File: src/rtl/uart_alu_intf_pkg.sv
// -----------------------------------------------------------------------------
// uart_alu_intf_pkg
//   Definitions shared by the UART command endpoint, the ALU it drives and the
//   benches that exercise both:
//     - state_e     : command FSM state encoding
//     - ALU_*       : 6-bit ALU opcode constants
//     - DEF_*       : default widths/limits for the endpoint
//     - in_command(): true while a partially received command is in flight
// -----------------------------------------------------------------------------
`timescale 1ns/1ps

package uart_alu_intf_pkg;

  localparam int DEF_DATA_WIDTH     = 8;
  localparam int DEF_OP_WIDTH       = 6;
  localparam int DEF_TIMEOUT_CYCLES = 1_000_000;

  typedef enum logic [2:0] {
    GET_A   = 3'd0,
    GET_B   = 3'd1,
    GET_OP  = 3'd2,
    LATCH   = 3'd3,
    SEND    = 3'd4,
    WAIT_TX = 3'd5
  } state_e;

  localparam logic [5:0] ALU_ADD = 6'b100000;
  localparam logic [5:0] ALU_SUB = 6'b100010;
  localparam logic [5:0] ALU_AND = 6'b100100;
  localparam logic [5:0] ALU_OR  = 6'b100101;
  localparam logic [5:0] ALU_XOR = 6'b100110;
  localparam logic [5:0] ALU_SRA = 6'b000011;
  localparam logic [5:0] ALU_SRL = 6'b000010;
  localparam logic [5:0] ALU_NOR = 6'b100111;

  // States in which the inter-byte timeout is armed.
  function automatic logic in_command(input state_e s);
    return (s == GET_B) || (s == GET_OP);
  endfunction

endpackage

File: src/rtl/uart_alu_intf.sv
// -----------------------------------------------------------------------------
// uart_alu_intf
//   Byte-level command endpoint behind a uart_rx/uart_tx pair. Three received
//   bytes form one command (operand A, operand B, opcode); they are held on the
//   ALU operand ports, the ALU result is captured and sent back through the
//   transmitter. A partial command is aborted if the next byte does not arrive
//   within TIMEOUT_CYCLES clocks.
//
// Ports
//   clk           in   system clock, rising edge
//   reset         in   synchronous, active-high
//   i_rx_done     in   1-cycle pulse: i_rx_data valid
//   i_rx_data     in   received byte
//   i_tx_done     in   1-cycle pulse: transmitter finished its frame
//   i_alu_result  in   combinational ALU result for o_alu_a/b/op
//   o_alu_a       out  operand A register
//   o_alu_b       out  operand B register
//   o_alu_op      out  opcode register (low OP_WIDTH bits of third byte)
//   o_tx_start    out  1-cycle start pulse to the transmitter
//   o_tx_data     out  byte to transmit, stable from start until i_tx_done
//   o_busy        out  high in every state except GET_A
//   o_drop        out  1-cycle pulse: a received byte was discarded
//   o_timeout     out  1-cycle pulse: a partial command was aborted
// -----------------------------------------------------------------------------
`timescale 1ns/1ps

module uart_alu_intf
  import uart_alu_intf_pkg::*;
#(
  parameter int DATA_WIDTH     = DEF_DATA_WIDTH,
  parameter int OP_WIDTH       = DEF_OP_WIDTH,
  parameter int TIMEOUT_CYCLES = DEF_TIMEOUT_CYCLES
) (
  input  logic                  clk,
  input  logic                  reset,
  input  logic                  i_rx_done,
  input  logic [DATA_WIDTH-1:0] i_rx_data,
  input  logic                  i_tx_done,
  input  logic [DATA_WIDTH-1:0] i_alu_result,
  output logic [DATA_WIDTH-1:0] o_alu_a,
  output logic [DATA_WIDTH-1:0] o_alu_b,
  output logic [OP_WIDTH-1:0]   o_alu_op,
  output logic                  o_tx_start,
  output logic [DATA_WIDTH-1:0] o_tx_data,
  output logic                  o_busy,
  output logic                  o_drop,
  output logic                  o_timeout
);

  // A limit of 1 would give a zero-width counter; keep at least one bit.
  localparam int CNT_W = (TIMEOUT_CYCLES > 1) ? $clog2(TIMEOUT_CYCLES) : 1;
  localparam logic [CNT_W-1:0] CNT_LAST = CNT_W'(TIMEOUT_CYCLES - 1);

  state_e                state_q, state_d;
  logic [DATA_WIDTH-1:0] a_q, a_d;
  logic [DATA_WIDTH-1:0] b_q, b_d;
  logic [OP_WIDTH-1:0]   op_q, op_d;
  logic [DATA_WIDTH-1:0] tx_data_q, tx_data_d;
  logic                  tx_start_q, tx_start_d;
  logic                  drop_q, drop_d;
  logic                  timeout_q, timeout_d;
  logic [CNT_W-1:0]      cnt_q, cnt_d;
  logic                  expired;

  // The counter never passes CNT_LAST: on that value the FSM either accepts
  // a byte (clear) or aborts to GET_A (clear), so it cannot wrap.
  assign expired = (cnt_q == CNT_LAST);

  always_ff @(posedge clk) begin
    if (reset) begin
      state_q    <= GET_A;
      a_q        <= '0;
      b_q        <= '0;
      op_q       <= '0;
      tx_data_q  <= '0;
      tx_start_q <= 1'b0;
      drop_q     <= 1'b0;
      timeout_q  <= 1'b0;
      cnt_q      <= '0;
    end else begin
      state_q    <= state_d;
      a_q        <= a_d;
      b_q        <= b_d;
      op_q       <= op_d;
      tx_data_q  <= tx_data_d;
      tx_start_q <= tx_start_d;
      drop_q     <= drop_d;
      timeout_q  <= timeout_d;
      cnt_q      <= cnt_d;
    end
  end

  always_comb begin
    state_d    = state_q;
    a_d        = a_q;
    b_d        = b_q;
    op_d       = op_q;
    tx_data_d  = tx_data_q;
    tx_start_d = 1'b0;
    drop_d     = 1'b0;
    timeout_d  = 1'b0;
    cnt_d      = cnt_q;

    unique case (state_q)
      GET_A: begin
        if (i_rx_done) begin
          a_d     = i_rx_data;
          cnt_d   = '0;          // fresh window on entry to GET_B
          state_d = GET_B;
        end
      end

      GET_B: begin
        // A byte on the expiry cycle still wins over the timeout.
        if (i_rx_done) begin
          b_d     = i_rx_data;
          cnt_d   = '0;
          state_d = GET_OP;
        end else if (expired) begin
          timeout_d = 1'b1;
          cnt_d     = '0;
          state_d   = GET_A;
        end else begin
          cnt_d = cnt_q + 1'b1;
        end
      end

      GET_OP: begin
        if (i_rx_done) begin
          op_d    = i_rx_data[OP_WIDTH-1:0];
          cnt_d   = '0;
          state_d = LATCH;
        end else if (expired) begin
          timeout_d = 1'b1;
          cnt_d     = '0;
          state_d   = GET_A;
        end else begin
          cnt_d = cnt_q + 1'b1;
        end
      end

      LATCH: begin
        // Operands have been on the ALU ports for a full cycle by now.
        tx_data_d = i_alu_result;
        drop_d    = i_rx_done;
        state_d   = SEND;
      end

      SEND: begin
        // Registered, so the pulse lines up with the first WAIT_TX cycle.
        tx_start_d = 1'b1;
        drop_d     = i_rx_done;
        state_d    = WAIT_TX;
      end

      WAIT_TX: begin
        drop_d = i_rx_done;
        if (i_tx_done) begin
          state_d = GET_A;
        end
      end

      default: begin
        state_d = GET_A;
      end
    endcase
  end

  assign o_alu_a    = a_q;
  assign o_alu_b    = b_q;
  assign o_alu_op   = op_q;
  assign o_tx_data  = tx_data_q;
  assign o_tx_start = tx_start_q;
  assign o_drop     = drop_q;
  assign o_timeout  = timeout_q;
  assign o_busy     = (state_q != GET_A);

endmodule

File: config.mk
export PLATFORM = asap7
export DESIGN_NAME = uart_alu_intf
export DESIGN_NICKNAME = d
export VERILOG_FILES = /design/src/rtl/uart_alu_intf_pkg.sv /design/src/rtl/uart_alu_intf.sv
export SDC_FILE = /design/constraint.sdc
export NUM_CORES = 1
export LEC_CHECK = 0
export ABC_CLOCK_PERIOD_IN_PS = 390
export BUFFER_PORTS_ARGS = -buffer_cell BUFx2_ASAP7_75t_R
export CAP_MARGIN = 20
export CORE_MARGIN = 1
export CORE_UTILIZATION = 56
export CORNER = TC
export DETAILED_ROUTE_END_ITERATION = 8
export GPL_ROUTABILITY_DRIVEN = 0
export PLACE_DENSITY = 0.82
export SETUP_SLACK_MARGIN = 40.0
export SYNTH_ARGS = -nofsm -noshare
export SYNTH_HDL_FRONTEND = slang
export SYNTH_SLANG_ARGS = --single-unit
File: constraint.sdc
# times in ps, capacitances in fF
create_clock -name clk -period 390 [get_ports clk]
set_input_delay 78 -clock clk [delete_from_list [all_inputs] [get_ports clk]]
set_output_delay 78 -clock clk [all_outputs]
set_load 5 [all_outputs]
==> results_dict.tcl, run 1 <==
set metrics [dict create \
    dieArea_um2 100.9 \
    wl_per_cell_um 1.564 \
    arrival_ps 383 \
    dr.pass1.iters 3 \
    num_vias 2501 \
    ys_seq_area_share_pct 45.07 \
    hold_path.class "in2reg" \
    required_ps 453 \
    drt_iter0_drc 73 \
    grt_pass1_vias 2334 \
    hpwlAfterDp_um 428.5 \
    drc 0 \
    fp.dieW_um 10.04 \
    grt_max_degree 37 \
    ant_nets 0 \
    ctsHoldBuffers 0 \
    num_antenna_cells 0 \
    period_share_pct 82.21 \
    core_um2 62.58 \
    n_fill_cell 337 \
    netlist_area_um2 36.23 \
    drv_cap 0 \
    dpl_cell_area_um2 40.72 \
    final_area_um2 41.98 \
    postLayoutCoreUtil_pct 67.08 \
    htreeDepth 2 \
    rr_endpoint "cnt_q[5]" \
    synth_seq_cells 56 \
    finalHoldViolations 0 \
    boundaryPins 54 \
    leakage_uw 0.03826 \
    path_class "reg2reg" \
    ir_worst_vdd_mv 2.938 \
    gr-total-overflow 0 \
    clockBufferDepth 2 \
    crit_chain "OR2x2, OR5x1, NOR3x1, OAI22x1, BUFx3, OA211x2" \
    die-height_um 10.04 \
    postCtsSetupBuffers 0 \
    yosysWarnings 1 \
    grt_use_total_pct 7.476 \
    worstMarginPinSlew_ps 194.7 \
    reg2reg_depth 6 \
    crit_path_top_delay_cell "OR5x1" \
    cts_made_buffers 5 \
    status "finished, final reports clean" \
    cts.root.buffer_cell "BUFx2" \
    path_max_fanout 19 \
    rsz0062_at_grt "false" \
    cts_tree "done" \
    p_per_area_nw_per_um2 8356 \
    syn_area_per_cell_um2 0.1313 \
    layout_commonest_cell "BUFx2" \
    synth.distinct_cells 27 \
    fmax_ghz 3.119 \
    fin_skew_ps 7.358 \
    clk_pin_slew_ps 54 \
    fin_setup_tns_ps 0 \
    insertion_delay_ps 61 \
    whs_endpoint "state_q[0]" \
    nets 342 \
    num_rows 29 \
    slew_violations 0 \
    drive_above_1_share_pct 40.87 \
    cts_sinks 56 \
    initial_utilization_pct 57.90 \
    slew_headroom_pct 39.16 \
    final_cell_mix "BUFx2, DFFHQNx1, INVx1" \
    period_minus_slack_ps 320.6 \
    cp-start-kind "flip-flop" \
    cts.repair.resized 0 \
    area_growth_pct 15.86 \
    hold_depth 2 \
    slowest_delay_ps 80 \
    synth_nets 296 \
    crit_path_end_kind "flip-flop" \
    wirelength_um 596 \
    setup_viol 0 \
    min_from "reset" \
    r2r_slack_ps 69 \
    r2r_start "cnt_q[2]" \
    synth_cells 276 \
    vias_per_cell 6.564 \
    grt_pass1_wl_um 998 \
    portBuffers 53 \
]
==> routing by layer <==
layer	wire length (um)	GRT usage (%)
M4	56	3.020
M5	26	2.723
M3	270	13.61
M6	0	0
M7	0	0
M2	242	17.34
==> worst max-delay path: cells and delay by family (launching register included) <==
kind | cells | cell delay [ps]
AOI/OAI and AO/OA | 2 | 65
and+or+nand+nor | 3 | 149
buffers and inverters | 1 | 33
DFF | 1 | 68
==> power by group <==
group	internal, uW	leakage [uW]	switching [uW]
clock network	43.0	0.00136	58.5
logic	26.3	0.0245	37.1
registers	180	0.0124	5.78
total	249	0.0383	101
==> per-stage QoR <==
step / worst slack (ps) / cells / power (uW) / hold slack [ps]
4_1_cts: 71.73 / 381 / 352.1 / 29.92
5_1_grt: 61.45 / 381 / 358.8 / 30.13
2_1_floorplan: 97.70 / 276 / 242.2 / 62.93
6_report: 69.39 / 381 / 350.7 / 31.49
3_5_place_dp: 53.07 / 373 / 257.1 / 64.33
3_3_place_gp: 60.67 / 373 / 256.5 / 64.66
==> logic make-up after synthesis <==
kind of cell,Yosys count,share of synthesized area [%]
buf+inv,60,8.974
compound gates,51,16.62
xor+xnor,7,3.099
simple gates,102,26.24
flops,56,45.07
==> cell type report <==
| cell class | count | area [um^2] | share of cell area [%] |
|---|---|---|---|
| clock buffers | 6 | 0.8019 | 1.910 |
| clock inverters | 2 | 0.4520 | 1.077 |
| inverters | 42 | 1.837 | 4.377 |
| multi-input cells | 160 | 16.65 | 39.67 |
| flip-flops and latches | 56 | 16.33 | 38.90 |
| well taps | 58 | 1.691 | 4.029 |
| repair buffers | 57 | 4.214 | 10.04 |
==> state kept, by name (all words and copies together), names as in the netlist <==
signal      cells
cnt_q          20
o_alu_a         8
o_alu_b         8
o_alu_op        6
o_drop          1
o_timeout       1
o_tx_data       8
o_tx_start      1
state_q         3
==> cell usage after synthesis, drive strengths merged <==
master | number | area (um^2)
AND3 | 16 | 1.458
AND2 | 10 | 0.9331
OA21 | 3 | 0.3062
OR2 | 10 | 0.8748
OA211 | 33 | 3.849
AND4 | 2 | 0.2041
OR3 | 17 | 1.487
AOI221 | 1 | 0.2041
NOR2 | 2 | 0.1750
OR5 | 6 | 0.6998
OAI22 | 1 | 0.1458
AO21 | 2 | 0.1750
OR4 | 8 | 0.8165
NOR3 | 1 | 0.1604
AO32 | 1 | 0.1166
OAI21 | 9 | 1.050
DFFHQN | 56 | 16.33
AOI211 | 1 | 0.1750
INV | 42 | 1.837
XOR2 | 7 | 1.123
NAND2 | 29 | 2.537
NAND3 | 1 | 0.1604
BUF | 18 | 1.414
==> worst max path at each step <==
| stage | from | to | slack, ps | cells after the start |
|---|---|---|---|---|
| floorplan | cnt_q[2] | cnt_q[13] | 98 | 6 |
| finish | cnt_q[2] | cnt_q[5] | 69 | 6 |
| global placement | i_rx_done | cnt_q[8] | 61 | 7 |
| detailed placement | i_rx_done | cnt_q[8] | 53 | 7 |
| global route | cnt_q[2] | cnt_q[13] | 61 | 5 |
| CTS | cnt_q[2] | cnt_q[13] | 72 | 5 |
No activity file was read; power rests on OpenSTA's default activity.
==> inputs of run 2 (changes only) <==
--- a/config.mk
+++ b/config.mk
@@ -5,7 +5,7 @@
 export SDC_FILE = /design/constraint.sdc
 export NUM_CORES = 1
 export LEC_CHECK = 0
-export ABC_CLOCK_PERIOD_IN_PS = 390
+export ABC_CLOCK_PERIOD_IN_PS = 300
 export BUFFER_PORTS_ARGS = -buffer_cell BUFx2_ASAP7_75t_R
 export CAP_MARGIN = 20
 export CORE_MARGIN = 1
==> constraint.sdc (replaced) <==
# times in ps, capacitances in fF
create_clock -name clk -period 300 [get_ports clk]
set_input_delay 60 -clock clk [delete_from_list [all_inputs] [get_ports clk]]
set_output_delay 60 -clock clk [all_outputs]
set_load 5 [all_outputs]
==> run 2 against run 1 <==
Effect of this change: die area unchanged; utilization rose by 6.2 points; maximum frequency is 13% higher; worst hold slack got worse by 20 ps; register-to-register slack lost 52 ps; via count is 7.6% higher; combinational power rose by 63%; wire length rose by 15%; count of clock-buffer cells in the layout increased by 1; flip-flop and latch count unchanged; cell area is 9.3% higher; critical path type unchanged; critical endpoint is now cnt_q[17]; largest cell class unchanged.
==> results_dict.tcl, run 2 (synthesized netlist as in run 1, its figures left out) <==
set metrics [dict create \
    insertion_delay_ps 61 \
    cts.root.buffer_cell "BUFx2" \
    ant_nets 0 \
    dr.pass1.iters 4 \
    grt_pass1_wl_mm 1.075 \
    largest_register_ffs 20 \
    period_minus_slack_ps 283.0 \
    worst_slack_ps 16.96 \
    drive_above_1_share_pct 49.58 \
    cts_made_buffers 5 \
    gr-total-overflow 0 \
    postLayoutCoreUtil_pct 73.32 \
    cp-start-kind "flip-flop" \
    nets 380 \
    drc 0 \
    clockBufferDepth 2 \
    path_class "reg2reg" \
    stdcell_count 419 \
    core_um2 62.58 \
    die-height_um 10.04 \
    drv_cap 0 \
    holdWs_ps 11.17 \
    grt_pass1_vias 2504 \
    status "finished, final reports clean" \
    dieArea_um2 100.9 \
    htreeDepth 2 \
    hold_path.class "in2reg" \
    wirelength_um 687 \
    slew_headroom_pct 66.96 \
    ir_worst_vdd_mv 2.842 \
    grt_max_degree 21 \
    clk_pin_slew_ps 52 \
    num_vias 2691 \
    cts_tree "done" \
    initial_utilization_pct 57.90 \
    layout_commonest_cell "BUFx2" \
    dp_cells 386 \
    grt_use_total_pct 7.965 \
    worstMarginPinSlew_ps 105.7 \
    fin_setup_tns_ps 0 \
    required_ps 351 \
    path_max_fanout 8 \
    area_growth_pct 26.64 \
    drt_iter0_drc 48 \
    vias_per_cell 6.422 \
    n_fill_cell 322 \
    portBuffers 53 \
    p_per_area_nw_per_um2 10260 \
    regMostFlops "cnt_q" \
    boundaryPins 54 \
    leakage_uw 0.04608 \
    fp.dieW_um 10.04 \
    ctsHoldBuffers 0 \
    fmax_ghz 3.533 \
    post-place-ws_ps 3.417 \
    slew_violations 0 \
    num_antenna_cells 0 \
    wl_per_cell_um 1.640 \
    setup_viol 0 \
    rsz0062_at_grt "true" \
    num_rows 29 \
    cts_sinks 56 \
    fin_skew_ps 7.393 \
    final_cell_mix "BUFx2, DFFHQNx1, INVx1" \
    crit_path_end_kind "flip-flop" \
    period_share_pct 94.35 \
    hpwlAfterDp_um 453.5 \
    finalHoldViolations 0 \
    arrival_ps 334 \
]
[run 2: where the power goes]
group | switching [uW] | internal (uW) | leakage (uW)
registers | 6.44 | 234 | 0.0124
clock network | 71.8 | 55.7 | 0.00125
logic | 55.0 | 47.6 | 0.0325
[run 2: timing repair]
item                                   in CTS  in global routing
pin swaps                                   8                 14
gates resized for setup                    13                 14
gates cloned                                0                  4
endpoints found under the hold margin       0                  0
setup endpoints to repair                  35                 45
setup buffers                              14                  7
[run 2: path summary, 6_finish.rpt]
kind                endpoint  startpoint  slack [ps]  cells past startpoint
hold reg to reg    cnt_q[19]   cnt_q[19]          68                      2
setup / recovery   cnt_q[17]  state_q[0]          17                      7
setup reg to reg   cnt_q[17]  state_q[0]          17                      7
hold / removal    state_q[0]       reset          11                      2
[run 2: routing by layer]
metal / part of all wire (%) / wire length, um / vias to the layer above / track usage, %
M3: 49 / 340 / 153 / 16.31
M5: 3.6 / 25 / 0 / 2.255
M7: 0 / 0 / - / 0
M1: - / - / 1103 / -
M6: 0 / 0 / 0 / 0
M2: 38 / 258 / 1402 / 17.57
M4: 9.2 / 63 / 33 / 2.490
[run 2: final cells by class]
cell class	instances	area, um^2	area share (%)
inverters	42	1.895	4.131
repair inverters	1	0.05832	0.1271
flip-flops and latches	56	16.33	35.59
well taps	58	1.691	3.686
multi-input cells	162	17.22	37.53
clock buffers	7	0.8748	1.907
clock inverters	1	0.1021	0.2224
repair buffers	92	7.713	16.81
[run 2: worst max-delay path: stages, from the launching register on]
cell and delay (ps):
DFFHQNx1 64, BUFx3 24, AND2x2 19, AO21x2 36, BUFx3 25, OR5x1 50
XOR2x2 36, AND2x2 19
[run 2: through the flow]
stage	cell area [um^2]	power [uW]
after floorplan	36.35	315.4
after global placement	41.92	336.1
after detailed placement	41.92	336.9
after CTS	44.44	460.9
after global routing	45.88	481.8
final	45.88	470.6
==> inputs of run 3 (changes only) <==
--- a/config.mk
+++ b/config.mk
@@ -9,11 +9,10 @@
 export BUFFER_PORTS_ARGS = -buffer_cell BUFx2_ASAP7_75t_R
 export CAP_MARGIN = 20
 export CORE_MARGIN = 1
-export CORE_UTILIZATION = 56
+export CORE_UTILIZATION = 38
 export CORNER = TC
 export DETAILED_ROUTE_END_ITERATION = 8
 export GPL_ROUTABILITY_DRIVEN = 0
-export PLACE_DENSITY = 0.82
 export SETUP_SLACK_MARGIN = 40.0
 export SYNTH_ARGS = -nofsm -noshare
 export SYNTH_HDL_FRONTEND = slang
==> run 3 against run 2 <==
Effect of this change: cell area decreased by 0.83%; die area increased by 37%; flip-flop and latch count unchanged; sequential power about the same; non-clock buffer count decreased by 3; critical path depth decreased by 1; largest cell class unchanged.
==> results_dict.tcl, run 3 (synthesized netlist as in run 1, its figures left out) <==
set metrics [dict create \
    path_max_fanout 7 \
    largest_register_ffs 20 \
    r2r_slack_ps 20 \
    stdcell_count 428 \
    r2r_start "state_q[1]" \
    top_usage_layer "M2" \
    grt_use_m2_pct 13.08 \
    drt_iter0_drc 62 \
    hold_path.class "in2reg" \
    final_cell_mix "BUFx2, DFFHQNx1, INVx1" \
    dpl_cell_area_um2 42.53 \
    wl_m3_um 323 \
    fin_skew_ps 7.194 \
    ant_nets 0 \
    final_area_um2 45.50 \
    n_fill_cell 481 \
    htreeDepth 2 \
    required_ps 348 \
    path_class "reg2reg" \
    clk_pin_slew_ps 53 \
    area_growth_pct 25.59 \
    finalHoldViolations 0 \
    p_per_area_nw_per_um2 10260 \
    ir_worst_vdd_mv 3.481 \
    worst-path-buf-inv 1 \
    crit_path_end_kind "flip-flop" \
    multi_input_area_um2 17.06 \
    cts_sinks 56 \
    m4_usage_pct 1.783 \
    seq_area_um2 16.34 \
    worstMarginPinSlew_ps 74.03 \
    insertion_delay_ps 60 \
    rr_endpoint "cnt_q[13]" \
    setup_viol 0 \
    core_um2 91.85 \
    slowest_delay_ps 80 \
    crit_family "simple AND/OR/NAND/NOR gates" \
    fmax_ghz 3.571 \
    regMostFlops "cnt_q" \
    status "finished, final reports clean" \
    grt_use_total_pct 5.614 \
    dieArea_um2 138.4 \
    initial_utilization_pct 39.44 \
    routed-wl-m4_um 55 \
    cts_tree "done" \
    dr.pass1.iters 3 \
    portBuffers 53 \
    hpwlAfterDp_um 448.9 \
    period_minus_slack_ps 280.0 \
    cts_made_buffers 5 \
    fp.dieW_um 11.76 \
    leakage_uw 0.04453 \
    drv_cap 0 \
    wl_per_cell_um 1.617 \
    num_antenna_cells 0 \
    wl_m2_um 286 \
    period_share_pct 93.34 \
    path_depth 6 \
    num_vias 2735 \
    grt_max_degree 37 \
    arrival_ps 328 \
    min_from "reset" \
    wirelength_um 692 \
    nets 377 \
    boundaryPins 54 \
    grt_pass1_wl_mm 1.049 \
    layout_commonest_cell "BUFx2" \
    m3_usage_pct 10.71 \
    die-height_um 11.76 \
    crit_chain "AND2x2, AO21x2, BUFx6f, OR5x1, XOR2x2, AND2x4" \
    num_rows 35 \
    fin_setup_tns_ps 0 \
    grt_pass1_vias 2371 \
    clockBufferDepth 2 \
    cp-start-kind "flip-flop" \
    whs_endpoint "state_q[0]" \
    slew_headroom_pct 76.87 \
    reg2reg_depth 6 \
    hold_depth 2 \
    vias_per_cell 6.390 \
    dp_cells 401 \
    cts.root.buffer_cell "BUFx2" \
    rsz0062_at_grt "true" \
    crit_path_top_delay_cell "DFFHQNx2" \
    drc 0 \
    slew_violations 0 \
    drive_above_1_share_pct 48.88 \
    gr-total-overflow 0 \
]
[run 3: power breakdown]
part	internal, uW	switching [uW]
registers	234	6.93
clock network	55.6	71.4
logic	45.3	53.5
total	335	132
[run 3: layout make-up]
cell class / count / share of cell area (%)
Sequential cell: 56 / 35.92
Timing Repair Buffer: 89 / 15.76
Inverter: 42 / 4.197
Clock buffer: 7 / 1.922
Tap cell: 70 / 4.486
Clock inverter: 1 / 0.2243
Multi-Input combinational cell: 163 / 37.49
[run 3: repair_timing]
item	in CTS	in global routing
pin swaps	6	23
cloned	1	3
hold buffers	0	0
setup endpoints to repair	40	50
setup buffers	5	10
resized for setup	6	11
[run 3: layer usage]
layer | vias to the layer above | share of wire, %
M1 | 1101 | -
M2 | 1448 | 41
M3 | 158 | 47
M4 | 28 | 7.9
M5 | 0 | 3.8
M6 | 0 | 0
M7 | - | 0
[run 3: worst max-delay path by stage]
stage	start	to	slack (ps)
2_1_floorplan	cnt_q[2]	cnt_q[13]	16
3_3_place_gp	cnt_q[3]	cnt_q[13]	16
3_5_place_dp	cnt_q[3]	cnt_q[13]	15
4_1_cts	state_q[1]	cnt_q[13]	17
5_1_grt	state_q[0]	o_busy	12
6_report	state_q[1]	cnt_q[13]	20
[run 3: per-stage QoR]
stage	setup slack, ps	hold WS, ps	util (%)	total power [uW]
final	19.99	10.36	49.54	467.0
after CTS	16.70	8.727	48.06	462.7
after global routing	12.21	7.780	49.54	480.2
after detailed placement	14.62	69.56	46.30	338.8
after global placement	15.96	68.89	46.30	338.9
after floorplan	15.53	58.11	-	315.4
